===== config.mk =====
export PLATFORM = ihp-sg13g2
export DESIGN_NAME = decode
export DESIGN_NICKNAME = d
export VERILOG_FILES = /design/src/rtl/decode_pkg.sv /design/src/rtl/decode.sv
export SDC_FILE = /design/constraint.sdc
export NUM_CORES = 1
export LEC_CHECK = 0
export BUFFER_PORTS_ARGS = -buffer_cell sg13g2_buf_1
export CAP_MARGIN = 10
export CORE_ASPECT_RATIO = 0.7
export CORE_MARGIN = 18
export CORE_UTILIZATION = 52
export CTS_BUF_LIST = sg13g2_buf_16
export DETAILED_ROUTE_END_ITERATION = 12
export PLACE_DENSITY = 0.84
export SYNTH_ARGS = -nofsm -noshare
export SYNTH_HDL_FRONTEND = slang
export SYNTH_SLANG_ARGS = --single-unit

===== constraint.sdc =====
create_clock -name clk_i -period 1.4 [get_ports clk_i]
set_input_delay 0.14 -clock clk_i [delete_from_list [all_inputs] [get_ports clk_i]]
set_output_delay 0.14 -clock clk_i [all_outputs]
set_load 0.02 [all_outputs]

===== src/rtl/decode_pkg.sv =====
// Shared types and constants for the DECODE stage of the 16-bit pipeline.
// Instruction word layout: [15:12] opcode, [11:8] dst, [7:4] src, [3:0] mode.
package decode_pkg;

   localparam int unsigned WORD_W = 16;

   localparam logic [3:0] OP_NOP = 4'h0;
   localparam logic [3:0] OP_MOV = 4'h1;
   localparam logic [3:0] OP_ADD = 4'h2;
   localparam logic [3:0] OP_SUB = 4'h3;
   localparam logic [3:0] OP_AND = 4'h4;
   localparam logic [3:0] OP_OR  = 4'h5;
   localparam logic [3:0] OP_XOR = 4'h6;
   localparam logic [3:0] OP_LD  = 4'h7;
   localparam logic [3:0] OP_ST  = 4'h8;
   localparam logic [3:0] OP_JMP = 4'hF;

   localparam logic [3:0] MODE_REG = 4'h0;
   localparam logic [3:0] MODE_IMM = 4'h1;

   typedef enum logic [1:0] {
      RESET_PC = 2'd0,
      IDLE     = 2'd1,
      WAIT_IMM = 2'd2,
      REDIRECT = 2'd3
   } state_e;

   typedef struct packed {
      logic [3:0] opcode;
      logic [3:0] dst;
      logic [3:0] src;
      logic [3:0] mode;
   } instr_t;

   // Only mode 1 pulls in a second word; every other mode decodes as register form.
   function automatic logic has_imm(input instr_t ins);
      return ins.mode == MODE_IMM;
   endfunction

endpackage


===== src/rtl/decode.sv =====
// DECODE stage: accepts words from FETCH, gathers an optional immediate and
// emits one registered micro-op to EXECUTE; owns post-reset and JMP redirects.
//
// state    | meaning
// RESET_PC | first cycle out of reset, drives RESET_ADDR to FETCH
// IDLE     | waiting for an opcode word
// WAIT_IMM | opcode latched, waiting for its immediate word
// REDIRECT | drives the immediate JMP target to FETCH, drops any offered word
module decode
   import decode_pkg::*;
#(
   parameter logic [15:0] RESET_ADDR = 16'h0000
) (
   input  logic        clk_i,
   input  logic        rst_ni,
   input  logic        fe_valid_i,
   output logic        fe_ready_o,
   input  logic [15:0] fe_addr_i,
   input  logic [15:0] fe_data_i,
   output logic        fe_valid_o,
   output logic [15:0] fe_addr_o,
   output logic        ex_valid_o,
   input  logic        ex_ready_i,
   output logic [15:0] ex_addr_o,
   output logic [3:0]  ex_opcode_o,
   output logic [3:0]  ex_dst_o,
   output logic [3:0]  ex_src_o,
   output logic        ex_imm_valid_o,
   output logic [15:0] ex_imm_o
);

   state_e      state_q;
   instr_t      word;
   logic        xfer;
   logic        out_free;

   logic [15:0] hold_addr_q;
   logic [3:0]  hold_op_q;
   logic [3:0]  hold_dst_q;
   logic [3:0]  hold_src_q;
   logic [15:0] target_q;

   logic        ex_valid_q;
   logic [15:0] ex_addr_q;
   logic [3:0]  ex_opcode_q;
   logic [3:0]  ex_dst_q;
   logic [3:0]  ex_src_q;
   logic        ex_imm_valid_q;
   logic [15:0] ex_imm_q;

   assign word     = instr_t'(fe_data_i);
   assign out_free = !ex_valid_q || ex_ready_i;

   assign fe_ready_o = ((state_q == IDLE) || (state_q == WAIT_IMM)) && out_free;
   assign xfer       = fe_valid_i && fe_ready_o;

   // RESET_PC is also the state held during reset, so gate its strobe until rst_ni is released.
   assign fe_valid_o = (state_q == REDIRECT) || ((state_q == RESET_PC) && rst_ni);
   assign fe_addr_o  = !fe_valid_o             ? 16'h0000 :
                       (state_q == REDIRECT)   ? target_q : RESET_ADDR;

   always_ff @(posedge clk_i) begin
      if (!rst_ni) begin
         state_q        <= RESET_PC;
         hold_addr_q    <= '0;
         hold_op_q      <= '0;
         hold_dst_q     <= '0;
         hold_src_q     <= '0;
         target_q       <= '0;
         ex_valid_q     <= 1'b0;
         ex_addr_q      <= '0;
         ex_opcode_q    <= '0;
         ex_dst_q       <= '0;
         ex_src_q       <= '0;
         ex_imm_valid_q <= 1'b0;
         ex_imm_q       <= '0;
      end else begin
         if (ex_ready_i) begin
            ex_valid_q <= 1'b0;
         end
         unique case (state_q)
            RESET_PC: begin
               state_q <= IDLE;
            end
            IDLE: begin
               if (xfer) begin
                  if (has_imm(word)) begin
                     hold_addr_q <= fe_addr_i;
                     hold_op_q   <= word.opcode;
                     hold_dst_q  <= word.dst;
                     hold_src_q  <= word.src;
                     state_q     <= WAIT_IMM;
                  end else begin
                     // Register-form JMP goes out as a normal micro-op; EXECUTE resolves it.
                     ex_valid_q     <= 1'b1;
                     ex_addr_q      <= fe_addr_i;
                     ex_opcode_q    <= word.opcode;
                     ex_dst_q       <= word.dst;
                     ex_src_q       <= word.src;
                     ex_imm_valid_q <= 1'b0;
                     ex_imm_q       <= '0;
                  end
               end
            end
            WAIT_IMM: begin
               if (xfer) begin
                  if (hold_op_q == OP_JMP) begin
                     target_q <= fe_data_i;
                     state_q  <= REDIRECT;
                  end else begin
                     ex_valid_q     <= 1'b1;
                     ex_addr_q      <= hold_addr_q;
                     ex_opcode_q    <= hold_op_q;
                     ex_dst_q       <= hold_dst_q;
                     ex_src_q       <= hold_src_q;
                     ex_imm_valid_q <= 1'b1;
                     ex_imm_q       <= fe_data_i;
                     state_q        <= IDLE;
                  end
               end
            end
            REDIRECT: begin
               state_q <= IDLE;
            end
            default: begin
               state_q <= RESET_PC;
            end
         endcase
      end
   end

   assign ex_valid_o     = ex_valid_q;
   assign ex_addr_o      = ex_addr_q;
   assign ex_opcode_o    = ex_opcode_q;
   assign ex_dst_o       = ex_dst_q;
   assign ex_src_o       = ex_src_q;
   assign ex_imm_valid_o = ex_imm_valid_q;
   assign ex_imm_o       = ex_imm_q;

   // Interface properties shared with the FETCH-side formal wrapper.
   a_stall_stable : assert property (@(posedge clk_i) disable iff (!rst_ni)
      (ex_valid_o && !ex_ready_i) |=>
      $stable({ex_valid_o, ex_addr_o, ex_opcode_o, ex_dst_o, ex_src_o, ex_imm_valid_o, ex_imm_o}));

   a_fe_valid_pulse : assert property (@(posedge clk_i) disable iff (!rst_ni)
      fe_valid_o |=> !fe_valid_o);

   a_reset_pc : assert property (@(posedge clk_i)
      $rose(rst_ni) |-> (fe_valid_o && (fe_addr_o == RESET_ADDR)));

endmodule


Word level (Yosys, flattened, before mapping)
Index checks and enable logic that the tools add are counted.

Register bits after elaboration: 92. Input port bits: 36.

Equality and inequality tests: 10. Muxes and demuxes: 43. Reduce and logical (&&, ||, !) cells: 14.

Operator list (number): $mux W16 (10); $pmux W16 S2 (2); $mux W4 (12); $pmux W4 S2 (3); $mux W1 (9); $reduce_and A3 Y1 (3); $mux W2 (4); $ne A2 B2 Y1 const B (4); $pmux W2 S3 (1); $reduce_and A5 Y1 (1); $eq A2 B2 Y1 const B (2); $eq A4 B1 Y1 const B (1); $eq A4 B4 Y1 const B (1); $pmux W1 S2 (2); $logic_and A1 B1 Y1 (3); $logic_or A1 B1 Y1 (3); $eq A2 B1 Y1 const B (1); $logic_not A2 Y1 (1); $ne A2 B1 Y1 const B (1); $reduce_bool A2 Y1 (1); $reduce_or A2 Y1 (1); $logic_not A1 Y1 (1).

Longest topological paths before layout
Word-level depth: 6. Gate-level depth with buffers: 8.

Worst setup path before layout
No wires, ideal clock.

Path type: reg-to-reg. Start: reg state_q[0]. End: reg ex_imm_valid_q (netlist: ex_imm_valid_o). Arrival time: 0.990 ns. Setup slack: 0.288 ns. Cell stages (with the launch flop): 9. Period minus slack after synthesis: 1.112 ns. Cells stage by stage: dfrbpq_1 -> nand2b_1 -> buf_4 -> a221oi_1 -> buf_2 -> o21ai_1 -> buf_4 -> buf_8 -> mux2_1.

Word-level cells in the longest chain between the ends: 6. Elaborated cells between the ends (all ways): 12. Those cells by class: 6 x eq/ne; 1 x mux; 5 x reduce/logical.

Ends and longest elaborated chain: start: declaration (line decode.sv:32) `state_e state_q;`; start signal: assignment (line decode.sv:64) `state_q <= RESET_PC;`; start signal: assignment (line decode.sv:83) `state_q <= IDLE;`; start signal: assignment (line decode.sv:92) `state_q <= WAIT_IMM;`; $eq A2 B1 Y1 / $eq A2 B2 Y1 (equally long branches) (line decode.sv:54, decode.sv:81); $logic_or A1 B1 Y1 (line decode.sv:54) `assign fe_ready_o = ((state_q == IDLE) || (state_q == WAIT_IMM)) && out_free;`; $logic_and A1 B1 Y1 (line decode.sv:54); $logic_and A1 B1 Y1 (line decode.sv:55) `assign xfer = fe_valid_i && fe_ready_o;`; $ne A2 B2 Y1 (no source line); $reduce_and A5 Y1 (no source line); end signal: assignment (line decode.sv:75) `ex_imm_valid_q <= 1'b0;`; end signal: assignment (line decode.sv:100) `ex_imm_valid_q <= 1'b0;`; end signal: assignment (line decode.sv:116) `ex_imm_valid_q <= 1'b1;`; end: declaration (line decode.sv:48) `logic ex_imm_valid_q;`.

Several ways; a longest one is shown, not always the timed one. A chain may end at the register's enable or synchronous reset.

Final worst setup path
Start: reg state_q[1]. End: reg ex_imm_q[3] (netlist: ex_imm_o[3]).

Word-level cells in the longest chain between the ends: 6. Elaborated cells between the ends (all ways): 12. Those cells by class: 6 x eq/ne; 1 x mux; 5 x reduce/logical.

Ends and longest elaborated chain: $eq A2 B1 Y1 / $eq A2 B2 Y1 (equally long branches) (line decode.sv:54, decode.sv:81); $logic_or A1 B1 Y1 (line decode.sv:54); $logic_and A1 B1 Y1 (line decode.sv:54); $logic_and A1 B1 Y1 (line decode.sv:55); $ne A2 B2 Y1 (no source line); $reduce_and A5 Y1 (no source line); end signal: assignment (line decode.sv:117) `ex_imm_q <= fe_data_i;`; end: declaration (line decode.sv:49) `logic [15:0] ex_imm_q;`.

Several ways; a longest one is shown, not always the timed one.

==> flow_metrics.py <==
metrics = {
    "final_layout": {
        "layout_common_cells": "buf_1 (170), nand2_1 (101), dfrbpq_1 (92), tiehi (92), and2_1 (79)",
        "finalInstanceArea_um2": 11000,
        "mostFrequentLayoutCell": "buf_1",
        "fill_cells": 783,
        "areaGrowthSynthToFinish_pct": 27.8,
        "finalCoreUtilization_pct": 67.7,
        "drive_gt1_share_pct": 4.62,
        "multi_input_area_um2": 3640,
        "nets": 791,
        "diodes": 0,
        "regArea_um2": 4510,
    },
    "route": {
        "viasPerCell": 5.55,
        "num_vias": 4205,
        "firstDrtPassIters": 4,
        "first_iter_violations": 343,
        "routed_wl_um": 18600,
        "drtAntennaViolNets": 0,
        "drc": 0,
        "detail_route.wl_per_cell_um": 24.6,
    },
    "placed_design": {
        "gp_congestion": 0.522,
        "place.detailed.hpwl_um": 14600,
        "placed_cell_area_um2": 10100,
        "io_buffers": 99,
    },
    "critical_path": {
        "endpoint_kind": "register",
        "required_ns": 1.50,
        "crit_arrival_ns": 1.48,
        "crit_path_top_delay_cell": "a221oi_1",
        "reg2regPathDepth": 7,
        "r2r_start": "state_q[1]",
        "r2r_setup_slack_ns": 0.02,
        "cpPeakStageDelay_ns": 0.27,
        "crit_start": "state_q[1]",
        "crit_end": "ex_imm_o[3]",
        "crit_type": "register to register",
        "critPathLaunchType": "register",
        "r2r-end": "ex_imm_o[3]",
        "critPathMaxFanout": 6,
        "crit_path_cell_trace": "nand2b_2, a221oi_1, o21ai_1, buf_1, buf_2, buf_4, mux2_1",
    },
    "synth": {
        "ys_types": 25,
        "synth_compound_area_share_pct": 8.45,
        "synthMuxAreaShare_pct": 9.48,
        "synth_cells": 509,
        "synth.area.top_cells": "dfrbpq_1 (52%), mux2_1 (9.5%), nand2_1 (8.5%), and2_1 (8.4%), o21ai_1 (4.7%)",
        "synthesis.area_um2": 8610,
        "synth_largest_area_cell": "dfrbpq_1",
        "yosys_warnings": 1,
        "seq_area_frac_synth_pct": 52.3,
        "ys_ff_latch": 92,
        "synth_comb_area_leader": "simple AND/OR/NAND/NOR gates",
        "synthSimpleGateAreaFrac_pct": 24.1,
        "yosysTopAreaCellShare_pct": 52.3,
        "synth.avg_cell_area_um2": 16.9,
        "synth_xor_area_share_pct": 0,
    },
    "timing": {
        "whs_ns": 0.110,
        "max_freq_mhz": 724,
        "post-route-period-util_pct": 98.7,
        "finalHoldViolCount": 0,
        "worst_slew_pin_slew_ns": 0.260,
        "finalCriticalPeriod_ns": 1.38,
        "finClkSkew_ns": 0.0109,
        "drv_fanout": 1,
        "setup_violations": 0,
        "drv_slew": 0,
        "slew_headroom_pct": 89.6,
    },
    "die": {
        "initial_utilization_pct": 53.0,
        "num_rows": 28,
        "design.core.area_um2": 16300,
        "die_y_um": 144,
        "die_area_um2": 27300,
        "ioPinCount": 100,
        "nWellTaps": 0,
        "die_x_um": 190,
    },
    "flow_run": {
        "cap_violations": 0,
    },
    "outcome": {
        "status": "finished with violations",
        "violations": "max-fanout violations",
    },
    "cts": {
        "cts_root_buffer": "buf_16",
        "clk_latency_ns": 0.22,
        "cts_buffers": 17,
        "h-tree-depth": 4,
        "hold_buffers": 0,
        "clk_pin_slew_worst_paths_ns": 0.02,
        "numClockSinks": 92,
        "clockBufferDepth": 2,
        "cts_tree": "done",
    },
    "grt": {
        "grt_pass1_wl_um": 28900,
        "overflow": 0,
        "antenna_found_initial": 0,
        "grt_max_degree": 17,
        "first_global_vias": 4407,
        "grt_usage_pct": 9.41,
    },
    "min_path": {
        "holdPathStages": 3,
        "hold_path.class": "input port to register",
    },
    "power_and_ir_drop": {
        "powerDensity_nw_per_um2": 588,
        "leakage_uw": 0.395,
        "ir_worst_vdd_uv": 26100,
    },
}
-- critical path: cells and delay by family, from the launching register on --
family	cells	cell delay (ns)
and+or+nand+nor	1	0.17
muxes	1	0.14
DFF	1	0.22
AOI/OAI and AO/OA	2	0.40
buffers and inverters	3	0.33
-- cells by family (layout without fill, tap and decap cells) --
kind of cell	Yosys count	count (layout)
flops	92	92
buf+inv	50	207
other cells	1	92
simple gates	242	242
compound gates	79	79
mux	45	45
-- power breakdown --
part           internal [uW]  switching (uW)
clock                   1760             788
combinational            110             198
sequential              3600            11.9
total                   5470             998
-- routing by layer --
metal / routed length [um] / track usage [%] / part of all wire (%) / vias to the layer above
Metal2: 9410 / 23.2 / 50 / 1872
Metal4: 618 / 0.120 / 3.3 / 0
Metal1: - / - / - / 2201
Metal5: 0 / 0 / 0 / -
Metal3: 8620 / 15.4 / 46 / 132
-- timing repair --
item	CTS	global route
resized for setup	0	13
endpoints found under the setup margin	0	60
setup buffers	0	6
-- flip-flops by register name (all words and copies together), names as in the netlist --
signal / count
ex_addr_o: 16
ex_imm_o: 16
hold_addr_q: 16
target_q: 16
ex_dst_o: 4
ex_opcode_o: 4
ex_src_o: 4
hold_dst_q: 4
hold_op_q: 4
hold_src_q: 4
state_q: 2
ex_imm_valid_o: 1
ex_valid_o: 1
-- worst min path at each step --
stage	endpoint	slack, ns	from
6_report	hold_addr_q[8]	0.11	fe_addr_i[8]
3_5_place_dp	target_q[2]	0.28	target_q[2]
4_1_cts	hold_addr_q[7]	0.09	fe_addr_i[7]
5_1_grt	hold_addr_q[12]	0.10	fe_addr_i[12]
3_3_place_gp	target_q[8]	0.27	target_q[8]
2_1_floorplan	hold_addr_q[0]	0.24	fe_addr_i[0]
-- area by class of cell --
type | count | area share, %
Clock buffer | 17 | 7.00
Clock inverter | 4 | 0.198
Inverter | 3 | 0.148
Multi-Input combinational cell | 366 | 33.0
Sequential cell | 92 | 40.9
Tie cell | 92 | 6.06
Timing Repair Buffer | 183 | 12.7
-- metrics by stage --
step	power, uW	std cells	TNS, ns	setup slack, ns
after floorplan	3830	600	0	0.288
after global placement	3930	730	0	0.121
after detailed placement	3930	730	0	0.0143
after CTS	6490	751	0	0.0194
after global routing	6640	757	-1.87	-0.0640
final	6470	757	0	0.0183
-- synth_stat cells (all sizes together) --
| cell type | instances |
|---|---|
| a22oi | 1 |
| mux2 | 45 |
| a21o | 1 |
| and2 | 80 |
| dfrbpq | 92 |
| nor3 | 1 |
| nand2b | 5 |
| or2 | 1 |
| buf | 47 |
| inv | 3 |
| nor2 | 4 |
| nor2b | 2 |
| a221oi | 1 |
| tiehi | 1 |
| nor4 | 1 |
| nand3 | 17 |
| a21oi | 31 |
| o21ai | 45 |
| and4 | 1 |
| nand2 | 101 |
| nand4 | 29 |
Power figures use the tool's default switching activity.
